**config.mk**
```make
export PLATFORM = ihp-sg13g2
export DESIGN_NAME = bullet_pool_ctrl
export DESIGN_NICKNAME = d
export VERILOG_FILES = /design/src/rtl/bullet_pkg.sv /design/src/rtl/rr_slot_picker.sv /design/src/rtl/bullet_pool_ctrl.sv
export SDC_FILE = /design/constraint.sdc
export NUM_CORES = 1
export LEC_CHECK = 0
export ABC_CLOCK_PERIOD_IN_PS = 1750
export BUFFER_PORTS_ARGS = -buffer_cell sg13g2_buf_2
export CAP_MARGIN = 25
export CORE_MARGIN = 20
export CORE_UTILIZATION = 50
export DETAILED_ROUTE_END_ITERATION = 8
export PLACE_DENSITY = 0.79
export RECOVER_POWER = 50
export SETUP_SLACK_MARGIN = 0.5
export SLEW_MARGIN = 25
export SYNTH_ARGS = -nofsm -noshare
export SYNTH_HDL_FRONTEND = slang
export SYNTH_SLANG_ARGS = --single-unit
```
**constraint.sdc**
```tcl
create_clock -name i_frame_clk -period 1.75 [get_ports i_frame_clk]
set_input_delay 0.35 -clock i_frame_clk [delete_from_list [all_inputs] [get_ports i_frame_clk]]
set_output_delay 0.35 -clock i_frame_clk [all_outputs]
set_load 0.05 [all_outputs]
```
**src/rtl/bullet_pkg.sv**
```systemverilog
// Shared constants and types for the bullet pool scheduler and the bullet instances.
package bullet_pkg;

    // Keyboard scan code of the space bar
    localparam logic [7:0] SPACE_KEYCODE = 8'h2c;

    // Default pool size
    localparam int unsigned N_BULLETS_DEFAULT = 4;

    // Screen limits shared with the bullet instances
    localparam logic [9:0] SCREEN_X_MIN = 10'd0;
    localparam logic [9:0] SCREEN_X_MAX = 10'd639;
    localparam logic [9:0] SCREEN_Y_MIN = 10'd0;
    localparam logic [9:0] SCREEN_Y_MAX = 10'd479;

    // Fire scheduler states
    typedef enum logic [1:0] {
        OFF   = 2'd0,
        READY = 2'd1,
        COOL  = 2'd2
    } fire_state_t;

endpackage

```
**src/rtl/rr_slot_picker.sv**
```systemverilog
// Round-robin free-slot picker: grants the first free slot at or after the pointer, wrapping.
module rr_slot_picker #(
    parameter int unsigned N  = 4,
    parameter int unsigned PW = 2
) (
    input  logic [N-1:0]  i_free,
    input  logic [PW-1:0] i_ptr,
    output logic [N-1:0]  o_grant,
    output logic          o_found
);

    // Walk offsets from farthest to nearest so the nearest free slot is the last one written
    always_comb begin
        o_grant = '0;
        o_found = 1'b0;
        for (int off = int'(N) - 1; off >= 0; off--) begin
            for (int i = 0; i < int'(N); i++) begin
                if ((i == ((int'(i_ptr) + off) % int'(N))) && i_free[i]) begin
                    o_grant    = '0;
                    o_grant[i] = 1'b1;
                    o_found    = 1'b1;
                end
            end
        end
    end

endmodule

```
**src/rtl/bullet_pool_ctrl.sv**
```systemverilog
// Frame-rate bullet pool scheduler: space-key decode, fire cooldown, round-robin slot launch
// and in-flight tracking. Optional macro BULLET_AUTOFIRE_EN makes a held space key re-fire
// every COOLDOWN+1 frames instead of once per press.
module bullet_pool_ctrl
    import bullet_pkg::*;
#(
    parameter int unsigned N_BULLETS = N_BULLETS_DEFAULT,
    parameter int unsigned COOLDOWN  = 6,
    parameter int unsigned MUZZLE_DY = 4
) (
    input  logic                           i_frame_clk,
    input  logic                           i_reset,
    input  logic                           i_game_over,
    input  logic                           i_start_screen,
    input  logic [24:0]                    i_space_key,
    input  logic [9:0]                     i_ship_x,
    input  logic [9:0]                     i_ship_y,
    input  logic [N_BULLETS-1:0]           i_slot_done,
    output logic [N_BULLETS-1:0]           o_fire,
    output logic [9:0]                     o_fire_x,
    output logic [9:0]                     o_fire_y,
    output logic [N_BULLETS-1:0]           o_slot_busy,
    output logic [$clog2(N_BULLETS+1)-1:0] o_busy_count,
    output logic                           o_ready
);

    localparam int unsigned PW = (N_BULLETS > 1) ? $clog2(N_BULLETS) : 1;
    localparam int unsigned CW = $clog2(N_BULLETS + 1);
    localparam logic [9:0]  DY = 10'(MUZZLE_DY);

    fire_state_t     r_state, w_state_nxt;
    logic [3:0]      r_cnt, w_cnt_nxt;
    logic [PW-1:0]   r_ptr, w_ptr_nxt;
    logic            r_space_prev;
    logic [N_BULLETS-1:0] r_fire;
    logic [9:0]      r_fire_x, r_fire_y;
    logic [N_BULLETS-1:0] r_slot_busy, w_busy_nxt;
    logic [CW-1:0]   r_busy_count, w_count_nxt;

    logic            w_off;
    logic            w_space_pressed;
    logic            w_trigger;
    logic            w_launch;
    logic [N_BULLETS-1:0] w_grant;
    logic            w_found;
    logic [PW-1:0]   w_grant_idx;
    logic [9:0]      w_launch_y;
    logic            w_unused_key_msb;

    assign w_unused_key_msb = i_space_key[24];

    assign w_off = i_game_over | i_start_screen;

    assign w_space_pressed = (i_space_key[7:0]   == SPACE_KEYCODE) |
                             (i_space_key[15:8]  == SPACE_KEYCODE) |
                             (i_space_key[23:16] == SPACE_KEYCODE);

`ifdef BULLET_AUTOFIRE_EN
    assign w_trigger = w_space_pressed;
`else
    assign w_trigger = w_space_pressed & ~r_space_prev;
`endif

    // Free mask is the registered busy state, so a slot released this edge waits one frame
    rr_slot_picker #(
        .N  (N_BULLETS),
        .PW (PW)
    ) u_picker (
        .i_free  (~r_slot_busy),
        .i_ptr   (r_ptr),
        .o_grant (w_grant),
        .o_found (w_found)
    );

    assign w_launch = (r_state == READY) & ~w_off & w_trigger & w_found;

    assign w_launch_y = (i_ship_y >= DY) ? (i_ship_y - DY) : 10'd0;

    // Grant index, pointer advance, busy mask and population count
    always_comb begin
        w_grant_idx = '0;
        for (int i = 0; i < int'(N_BULLETS); i++) begin
            if (w_grant[i]) begin
                w_grant_idx = PW'(i);
            end
        end
        w_ptr_nxt = r_ptr;
        if (w_launch) begin
            w_ptr_nxt = (w_grant_idx == PW'(N_BULLETS - 1)) ? '0 : w_grant_idx + 1'b1;
        end
        if (w_off) begin
            w_busy_nxt = '0;
        end else begin
            w_busy_nxt = (r_slot_busy & ~i_slot_done) | (w_launch ? w_grant : '0);
        end
        w_count_nxt = '0;
        for (int i = 0; i < int'(N_BULLETS); i++) begin
            w_count_nxt = w_count_nxt + CW'(w_busy_nxt[i]);
        end
    end

    // FSM next state and cooldown counter
    always_comb begin
        w_state_nxt = r_state;
        w_cnt_nxt   = r_cnt;
        if (w_off) begin
            w_state_nxt = OFF;
            w_cnt_nxt   = 4'd0;
        end else begin
            unique case (r_state)
                OFF:   w_state_nxt = READY;
                READY: begin
                    if (w_launch) begin
                        w_state_nxt = COOL;
                        w_cnt_nxt   = 4'(COOLDOWN - 1);
                    end
                end
                COOL: begin
                    if (r_cnt == 4'd0) begin
                        w_state_nxt = READY;
                    end else begin
                        w_cnt_nxt = r_cnt - 4'd1;
                    end
                end
                default: begin
                    w_state_nxt = OFF;
                    w_cnt_nxt   = 4'd0;
                end
            endcase
        end
    end

    // State registers; a key already held when play starts counts as a fresh press
    always_ff @(posedge i_frame_clk or posedge i_reset) begin
        if (i_reset) begin
            r_state      <= OFF;
            r_cnt        <= 4'd0;
            r_ptr        <= '0;
            r_space_prev <= 1'b0;
            r_fire       <= '0;
            r_fire_x     <= 10'd0;
            r_fire_y     <= 10'd0;
            r_slot_busy  <= '0;
            r_busy_count <= '0;
        end else begin
            r_state      <= w_state_nxt;
            r_cnt        <= w_cnt_nxt;
            r_ptr        <= w_ptr_nxt;
            r_space_prev <= (w_off || r_state == OFF) ? 1'b0 : w_space_pressed;
            r_fire       <= w_launch ? w_grant : '0;
            r_slot_busy  <= w_busy_nxt;
            r_busy_count <= w_count_nxt;
            if (w_launch) begin
                r_fire_x <= i_ship_x;
                r_fire_y <= w_launch_y;
            end
        end
    end

    assign o_fire       = r_fire;
    assign o_fire_x     = r_fire_x;
    assign o_fire_y     = r_fire_y;
    assign o_slot_busy  = r_slot_busy;
    assign o_busy_count = r_busy_count;
    assign o_ready      = (r_state == READY);

endmodule

```
==> impl_metrics.py, run 1 <==
metrics = {
    "timing": {
        "finalHoldViolCount": 0,
        "worstMarginPinSlew_ns": 0.249,
        "clock.fmax_ghz": 0.748,
        "rsz0062_at_grt": "true",
        "setup_tns_ns": 0,
        "clock_skew_ns": 0.00653,
        "period_share_pct": 76.4,
        "final_max_slew_viol_count": 0,
        "maxSlewHeadroom_pct": 90.1,
        "setup_viol_count_final": 0,
        "fin_crit_ns": 1.34,
        "drv_fanout": 0,
    },
    "placed_design": {
        "io_buffers": 83,
        "postPlaceCellArea_um2": 4520,
        "dpl.hpwl_mm": 6.23,
        "placed_cells": 299,
        "gp_congestion": 0.502,
    },
    "drt": {
        "postRouteAntennaNets": 0,
        "routedWlPerCell_um": 25.0,
        "vias": 1915,
        "metal4_wirelength_um": 314,
        "wl_metal2_mm": 5.05,
        "drtIter0Drc": 74,
        "vias_per_cell": 5.70,
        "drc_errors": 0,
        "metal3_length_mm": 3.04,
        "routed_wirelength_mm": 8.40,
        "first_pass_iters": 4,
    },
    "cts": {
        "cts_made_buffers": 9,
        "htreeDepth": 3,
        "clock-root-buffer": "buf_4",
        "path_clk_slew_ns": 0.04,
        "cts_tree": "built",
        "cts_buffer_depth": 2,
        "cts.sink_count": 40,
        "clkLatencyLatePin_ns": 0.22,
    },
    "synthesis": {
        "yosys.area.top_type_share_pct": 54.2,
        "synth.distinct_cells": 28,
        "syn_nets": 253,
        "synth.yosys.seq_area_share_pct": 54.2,
        "syn_avg_cell_area_um2": 18.1,
        "yosys.area.top_type": "dfrbpq_1",
        "synth_cells": 200,
        "yosys-top-cells-area": "dfrbpq_1 (54%), mux2_1 (6.5%), a21o_1 (4.6%)",
        "synth_area_um2": 3620,
        "ys_warn_count": 1,
        "synth-seq-cells": 40,
    },
    "worst_setup_path": {
        "crit_end": "o_busy_count[0]$_DFF_PP0_",
        "reg2reg_to": "o_busy_count[0]$_DFF_PP0_",
        "cp_max_fo": 5,
        "crit_type": "in2reg",
        "startpoint": "i_start_screen",
        "cp.required_ns": 1.84,
        "critPathArrivalTime_ns": 1.43,
        "reg2reg_from": "r_ptr[1]$_DFFE_PP0P_",
        "reg2reg_slack_ns": 0.42,
        "reg2regPathDepth": 8,
        "cp-end-kind": "register",
        "start_kind": "input port",
    },
    "global_route": {
        "grt_pass1_vias": 1820,
        "grt_use_total_pct": 6.94,
        "antenna_found_initial": 0,
        "grt_pass1_wl_mm": 12.1,
        "grt_max_degree": 9,
        "gr-total-overflow": 0,
    },
    "final_layout": {
        "layout_commonest_cell": "buf_2",
        "drive_gt1_share_pct": 34.2,
        "final_nets": 391,
        "regArea_um2": 1970,
        "multi_input_area_um2": 1670,
        "stdcell_area_um2": 5070,
        "fin_cells": 336,
        "fillers": 292,
        "final_cell_mix": "buf_2 (75), buf_1 (50), dfrbpq_1 (36), o21ai_1 (17)",
        "n_antenna_cell": 0,
        "area_delta_synth_final_pct": 40.3,
    },
    "hold_path": {
        "worstHoldPathType": "reg2reg",
        "min_path_cells": 2,
    },
    "flow_run": {
        "drv_cap": 0,
    },
    "power_and_ir_drop": {
        "power_density_nw_per_um2": 350,
        "vdd_drop_max_uv": 2470,
        "leakage_nw": 138,
        "power_mw": 1.78,
    },
    "floorplanning": {
        "die_w_um": 125,
        "core_region_area_um2": 6710,
        "rows": 21,
        "fp.dieH_um": 125,
        "n_tap_cell": 0,
        "start_util_pct": 54.0,
        "io_pins": 85,
        "die-area_um2": 15600,
    },
    "outcome": {
        "status": "finished clean",
    },
}
## final cells by class
| type | instances | share of cell area (%) |
|---|---|---|
| multi-input cells | 145 | 32.8 |
| flip-flops and latches | 40 | 38.8 |
| clock buffers | 9 | 2.57 |
| inverters | 8 | 0.858 |
| repair buffers | 134 | 25.0 |
## where the power goes
| group | switching, mW | internal, mW |
|---|---|---|
| logic | 0.0713 | 0.0672 |
| clock network | 0.196 | 0.188 |
| registers | 0.00559 | 1.25 |
| total | 0.273 | 1.50 |
## worst min-delay path by stage
stage / start / to / slack, ns
3_5_place_dp: r_cnt[3]$_DFFE_PP0P_ / r_cnt[3]$_DFFE_PP0P_ / 0.28
6_report: o_fire_y[1]$_DFFE_PP0P_ / o_fire_y[1]$_DFFE_PP0P_ / 0.30
3_3_place_gp: o_fire_y[1]$_DFFE_PP0P_ / o_fire_y[1]$_DFFE_PP0P_ / 0.27
5_1_grt: i_ship_x[1] / o_fire_x[1]$_DFFE_PP0P_ / 0.30
2_1_floorplan: r_cnt[3]$_DFFE_PP0P_ / r_cnt[3]$_DFFE_PP0P_ / 0.26
4_1_cts: r_cnt[3]$_DFFE_PP0P_ / r_cnt[3]$_DFFE_PP0P_ / 0.29
## kinds of logic (layout without fill, tap and decap cells)
kind of cell | after synthesis | count (layout) | synth area share (%)
buffers and inverters | 15 | 151 | 2.86
DFF | 40 | 40 | 54.2
muxes | 13 | 13 | 6.52
AOI/OAI and AO/OA | 42 | 42 | 12.5
and+or+nand+nor | 85 | 85 | 21.9
xor gates and xnor gates | 5 | 5 | 2.01
## metal layers
metal / up-vias / part of all wire (%) / track usage [%]
Metal2: 830 / 60 / 19.5
Metal3: 64 / 36 / 9.30
Metal4: 0 / 3.7 / 0.300
Metal5: - / 0 / 0
Metal1: 1021 / - / -
## synth_stat cells, drive strengths merged
| cell | n |
|---|---|
| and3 | 2 |
| mux2 | 13 |
| o21ai | 17 |
| nand2b | 5 |
| nand3 | 6 |
| inv | 8 |
| nor4 | 6 |
| xor2 | 2 |
| nand3b | 3 |
| nand2 | 14 |
| nor3 | 11 |
| dfrbpq | 40 |
| and2 | 4 |
| a22oi | 2 |
| a21oi | 6 |
| or2 | 4 |
| a221oi | 4 |
| buf | 7 |
| nand4 | 5 |
| nor2b | 12 |
| xnor2 | 3 |
| and4 | 2 |
| a21o | 13 |
| nor2 | 10 |
| or4 | 1 |
## critical path, cell delays in order
cell,delay (ns)
buf_8,0.06
or2_1,0.12
nor4_2,0.15
buf_2,0.13
nand4_1,0.14
o21ai_1,0.23
xnor2_1,0.15
xnor2_1,0.11
## registers in the layout (all words and copies together) (netlist names), 2 cells and up
name	cells
o_busy_count	3
o_fire	4
o_fire_x	10
o_fire_y	10
o_slot_busy	4
r_cnt	4
r_ptr	2
r_state	2
## repair_timing
action,4_1_cts,5_1_grt
endpoints found under the setup margin,28,30
setup buffers,10,18
pin swaps,11,21
gates resized for setup,10,27
hold buffers,0,0
## per-stage QoR
step | setup slack [ns] | util (%) | hold slack (ns)
floorplan | 0.292 | - | 0.259
global placement | 0.170 | 67.4 | 0.272
detailed placement | 0.153 | 67.4 | 0.279
CTS | 0.419 | 71.2 | 0.290
global route | 0.335 | 75.7 | 0.295
finish | 0.413 | 75.7 | 0.297
Note: power is estimated with default switching activity, not from simulation.
==> run 2: changes to the inputs <==
ABC_CLOCK_PERIOD_IN_PS = 1200   (was 1750)
CORE_UTILIZATION = 45   (was 50)
PLACE_DENSITY = 0.74   (was 0.79)
clock period = 1.2 ns   (was 1.75 ns; I/O delays follow)
==> impl_metrics.py, run 2 (same netlist as run 1, synthesis figures left out) <==
metrics = {
    "global_route": {
        "top_usage_layer": "Metal2",
        "grt_pass1_vias": 2040,
        "grt_pass1_wl_mm": 14.1,
        "grt_use_metal2_pct": 21.2,
        "grt_use_total_pct": 7.51,
        "antenna_found_initial": 0,
        "use_metal4_pct": 0,
        "grt_max_degree": 9,
        "gr-total-overflow": 0,
        "metal3_usage_pct": 10.3,
    },
    "floorplanning": {
        "core_region_area_um2": 7760,
        "rows": 23,
        "start_util_pct": 46.6,
        "die-area_um2": 16800,
        "fp.dieH_um": 130,
        "die_w_um": 130,
        "n_tap_cell": 0,
        "io_pins": 85,
    },
    "cts": {
        "clkLatencyLatePin_ns": 0.22,
        "cts.sink_count": 40,
        "path_clk_slew_ns": 0.04,
        "hold_buffers": 0,
        "cts_made_buffers": 9,
        "cts_buffer_depth": 2,
        "clock-root-buffer": "buf_4",
        "cts_tree": "built",
        "htreeDepth": 3,
    },
    "drt": {
        "routed_wirelength_mm": 9.89,
        "drtIter0Drc": 108,
        "vias": 2159,
        "vias_per_cell": 5.62,
        "postRouteAntennaNets": 0,
        "drc_errors": 0,
        "first_pass_iters": 4,
        "routedWlPerCell_um": 25.8,
    },
    "flow_run": {
        "drv_cap": 0,
    },
    "worst_setup_path": {
        "cp_max_fo": 6,
        "critPathSlowestCell": "a221oi_1",
        "crit_type": "reg2reg",
        "crit_chain": "buf_8, buf_1, o21ai_1, a221oi_1, nand2_2, o21ai_1, buf_2, xnor2_1, xnor2_1",
        "crit_family": "compound AO/OA/AOI/OAI gates",
        "cp.required_ns": 1.29,
        "critPathArrivalTime_ns": 1.50,
        "path_buf_inv": 3,
        "cp-end-kind": "register",
        "start_kind": "register",
        "max_stage_delay_ns": 0.28,
    },
    "final_layout": {
        "fin_cells": 384,
        "fillers": 272,
        "area_delta_synth_final_pct": 72.4,
        "drive_gt1_share_pct": 45.3,
        "final_nets": 432,
        "final_cell_mix": "buf_1 (75), buf_2 (58), buf_8 (44), dfrbpq_2 (28), o21ai_1 (17)",
        "n_antenna_cell": 0,
        "layout_commonest_cell": "buf_1",
    },
    "timing": {
        "setup_tns_ns": -2.66,
        "fin_crit_ns": 1.41,
        "setup_viol_count_final": 30,
        "clock.fmax_ghz": 0.710,
        "maxSlewHeadroom_pct": 88.7,
        "drv_fanout": 0,
        "worstMarginPinSlew_ns": 0.284,
        "period_share_pct": 117,
        "final_max_slew_viol_count": 0,
        "finalWorstSetupSlack_ns": -0.208,
        "rsz0062_at_grt": "true",
        "clock_skew_ns": 0.00799,
        "finalHoldWorstSlack_ns": 0.190,
        "finalHoldViolCount": 0,
    },
    "outcome": {
        "status": "complete, but fails checks",
        "violations": "setup timing",
    },
    "placed_design": {
        "io_buffers": 83,
        "gp_congestion": 0.536,
        "dpl.hpwl_mm": 6.67,
        "placed_cells": 334,
    },
    "power_and_ir_drop": {
        "vdd_drop_max_uv": 7640,
        "leakage_nw": 171,
        "power_density_nw_per_um2": 440,
    },
    "hold_path": {
        "worstHoldPathType": "in2reg",
    },
}
[run 2: changes by cell type in the layout (fill, tap and decap cells not counted), sizes merged]
cell and change:
buf +48
[run 2: timing repair]
action                     in CTS  in global routing
pin swaps                      11                 23
setup endpoints to repair      72                 72
resized for setup             111                 38
gates cloned                    0                  0
setup buffers                  17                 17
[run 2: power breakdown]
group | switching, mW | internal [mW]
registers | 0.0123 | 1.82
logic | 0.114 | 0.141
clock network | 0.314 | 0.340
[run 2: final timing paths]
kind | endpoint | slack, ns | start | cells after the start
min | o_fire_y[1]$_DFFE_PP0P_ | 0.19 | i_ship_y[1] | 3
min reg2reg | r_cnt[3]$_DFFE_PP0P_ | 0.30 | r_cnt[3]$_DFFE_PP0P_ | 2
max in group asynchronous | o_slot_busy[1]$_DFF_PP0_ | 0.41 | i_reset | 4
min in group asynchronous | r_state[1]$_DFFE_PP0P_ | 0.35 | i_reset | 2
max reg2reg | o_busy_count[0]$_DFF_PP0_ | -0.21 | o_slot_busy[1]$_DFF_PP0_ | 9
max | o_busy_count[0]$_DFF_PP0_ | -0.21 | o_slot_busy[1]$_DFF_PP0_ | 9
[run 2: worst register-to-register path, delay by kind of cell (launching register included)]
kind            cells  stage delay [ns]
buf+inv             3             0.30
compound gates      3             0.46
simple gates        1             0.11
xor+xnor            2             0.21
flops               1             0.20
[run 2: per-stage QoR]
stage | worst slack (ns) | total power [mW] | utilization (%) | cell area [um2]
5_1_grt | -0.291 | 2.83 | 80.3 | 6240
3_3_place_gp | -0.140 | 2.04 | 62.2 | 4830
3_5_place_dp | -0.209 | 2.04 | 62.2 | 4830
6_report | -0.208 | 2.75 | 80.3 | 6240
4_1_cts | -0.127 | 2.74 | 75.5 | 5860
2_1_floorplan | -0.153 | 1.94 | - | 3740
[run 2: layer usage]
layer   wire length [um]  part of all wire, %
Metal3              3690                   37
Metal5                15                 0.15
Metal4               411                  4.2
Metal2              5780                   58
[run 2: final cells by class]
class                      instances  area [um2]  area share [%]
timing repair buffer             175        2280            36.6
sequential                        40        2010            32.2
multi-input combinational        145        1710            27.5
clock buffer                      16         181            2.91
inverter                           8        45.4           0.727
==> run 3: changes to the inputs <==
ABC_AREA = 1   (was default)
CORE_UTILIZATION = 46   (was 45)
PLACE_DENSITY = 0.75   (was 0.74)
==> impl_metrics.py, run 3 <==
metrics = {
    "placed_design": {
        "gp_congestion": 0.551,
        "dpl.hpwl_mm": 7.42,
        "postPlaceCellArea_um2": 5160,
        "post-place-ws_ns": -0.164,
        "io_buffers": 83,
        "placed_cells": 413,
    },
    "worst_setup_path": {
        "reg2reg_slack_ns": -0.36,
        "critPathSlowestCell": "dfrbpq_2",
        "crit_type": "reg2reg",
        "start_kind": "register",
        "cp.required_ns": 1.31,
        "max_stage_delay_ns": 0.22,
        "reg2regPathDepth": 12,
        "reg2reg_to": "o_busy_count[1]$_DFF_PP0_",
        "startpoint": "r_ptr[1]$_DFFE_PP0P_",
        "cp_max_fo": 5,
        "cp-end-kind": "register",
        "reg2reg_from": "r_ptr[1]$_DFFE_PP0P_",
        "critPathArrivalTime_ns": 1.67,
        "crit_chain": "buf_4, nor3_2, buf_1, buf_1, nor3_2, a21oi_2, nor2_2, o21ai_1, nand3_1, nand2_2, nand3_1, nand2_1",
        "crit_end": "o_busy_count[1]$_DFF_PP0_",
    },
    "synthesis": {
        "synth.yosys.seq_area_share_pct": 50.3,
        "yosys-top-cells-area": "dfrbpq_1 (50%), nand2_1 (7.1%), inv_1 (6.4%)",
        "synth_common_cells": "inv_1 (46), dfrbpq_1 (40), nand2_1 (38), nor2_1 (34), nand3_1 (23)",
        "synth_cells": 267,
        "synth_area_um2": 3890,
        "synth-seq-cells": 40,
        "synthFlopType": "dfrbpq_1",
        "yosys.area.top_type": "dfrbpq_1",
        "yosys.area.top_type_share_pct": 50.3,
        "synth.distinct_cells": 23,
        "synth.most_common_cell": "inv_1",
        "syn_avg_cell_area_um2": 14.6,
        "ys_warn_count": 1,
        "syn_nets": 320,
    },
    "timing": {
        "worstMarginPinSlew_ns": 0.300,
        "clock_skew_ns": 0.00875,
        "fin_crit_ns": 1.56,
        "finalHoldViolCount": 0,
        "finalWorstSetupSlack_ns": -0.359,
        "drv_fanout": 0,
        "finalHoldWorstSlack_ns": 0.177,
        "setup_viol_count_final": 30,
        "rsz0062_at_grt": "true",
        "final_max_slew_viol_count": 0,
        "setup_tns_ns": -3.54,
        "clock.fmax_ghz": 0.641,
        "maxSlewHeadroom_pct": 88.1,
        "period_share_pct": 130,
    },
    "drt": {
        "routedWlPerCell_um": 29.9,
        "drtIter0Drc": 224,
        "routed_wirelength_mm": 14.8,
        "postRouteAntennaNets": 0,
        "drc_errors": 0,
        "vias": 2919,
        "first_pass_iters": 4,
        "vias_per_cell": 5.89,
    },
    "final_layout": {
        "final_cell_mix": "buf_1 (114), buf_2 (64), buf_8 (40), inv_1 (39), dfrbpq_2 (30)",
        "area_delta_synth_final_pct": 72.9,
        "n_antenna_cell": 0,
        "final_nets": 545,
        "stdcell_area_um2": 6730,
        "regArea_um2": 2010,
        "fin_cells": 496,
        "utilization_pct": 84.5,
        "drive_gt1_share_pct": 40.9,
        "fillers": 233,
        "layout_commonest_cell": "buf_1",
        "multi_input_area_um2": 1780,
    },
    "power_and_ir_drop": {
        "power_mw": 2.86,
        "vdd_drop_max_uv": 3560,
        "power_density_nw_per_um2": 425,
        "leakage_nw": 159,
    },
    "floorplanning": {
        "core_region_area_um2": 7970,
        "start_util_pct": 48.9,
        "rows": 23,
        "io_pins": 85,
        "fp.dieH_um": 132,
        "n_tap_cell": 0,
        "die-area_um2": 17400,
        "die_w_um": 132,
    },
    "global_route": {
        "grt_max_degree": 9,
        "grt_pass1_vias": 2629,
        "grt_pass1_wl_mm": 19.0,
        "antenna_found_initial": 0,
        "grt_use_total_pct": 10.0,
        "gr-total-overflow": 0,
    },
    "outcome": {
        "violations": "setup timing",
        "status": "complete, but fails checks",
    },
    "cts": {
        "path_clk_slew_ns": 0.05,
        "cts.sink_count": 40,
        "clock-root-buffer": "buf_4",
        "cts_made_buffers": 9,
        "htreeDepth": 3,
        "cts_buffer_depth": 2,
        "cts_tree": "built",
        "clkLatencyLatePin_ns": 0.24,
    },
    "flow_run": {
        "drv_cap": 0,
    },
    "hold_path": {
        "worstHoldPathType": "in2reg",
        "min_path_cells": 3,
    },
}
[run 3: cell types whose count changed in the layout (fill, tap and decap cells not counted), moves of 6 or more]
cell     previous run  this run
nor2_1              5        27
nand2_2             5        19
nor2_2              5        11
nand2_1             9        26
inv_1               7        39
a21o_1             13         1
inv_2               1         9
buf_1              75       114
nor2b_1            11         2
buf_2              58        64
nand3_1             6        23
[run 3: layout make-up]
type / instances / area share (%)
inverter: 49 / 4.29
multi-input combinational: 175 / 26.5
timing repair buffer: 217 / 36.7
sequential: 40 / 29.9
clock buffer: 15 / 2.59
[run 3: worst min path at each step]
stage / start / end
final: i_ship_y[1] / o_fire_y[1]$_DFFE_PP0P_
after global routing: i_ship_y[1] / o_fire_y[1]$_DFFE_PP0P_
after CTS: i_ship_y[0] / o_fire_y[0]$_DFFE_PP0P_
after detailed placement: o_fire_y[9]$_DFFE_PP0P_ / o_fire_y[9]$_DFFE_PP0P_
after global placement: o_fire_y[2]$_DFFE_PP0P_ / o_fire_y[2]$_DFFE_PP0P_
after floorplan: r_cnt[3]$_DFFE_PP0P_ / r_cnt[3]$_DFFE_PP0P_
[run 3: layer usage]
layer / global-route usage [%] / vias up / wire [um]
Metal1: - / 1326 / -
Metal2: 30.3 / 1367 / 7750
Metal5: 0 / - / 0
Metal4: 0.567 / 2 / 1850
Metal3: 11.8 / 224 / 5210
[run 3: cell families (layout without fill, tap and decap cells)]
kind of cell    count (synthesis)  count (layout)  synth area share [%]
simple gates                  125             125                  26.5
buf+inv                        52             281                  7.60
flops                          40              40                  50.3
compound gates                 32              32                  7.87
mux                            11              11                  5.13
xor+xnor                        7               7                  2.61
[run 3: critical path, delay by kind of cell, from the launching register on]
| family | cells | cell delay, ns |
|---|---|---|
| compound gates | 2 | 0.27 |
| buf+inv | 3 | 0.28 |
| flops | 1 | 0.22 |
| simple gates | 7 | 0.65 |
[run 3: repair_timing]
action,CTS,global route
cloned,0,0
pin swaps,18,15
hold buffers,0,0
setup buffers,50,18
endpoints found under the setup margin,71,72
gates resized for setup,145,17
[run 3: power breakdown]
part / internal (mW) / switching, mW
registers: 1.81 / 0.0168
clock network: 0.332 / 0.371
logic: 0.160 / 0.167
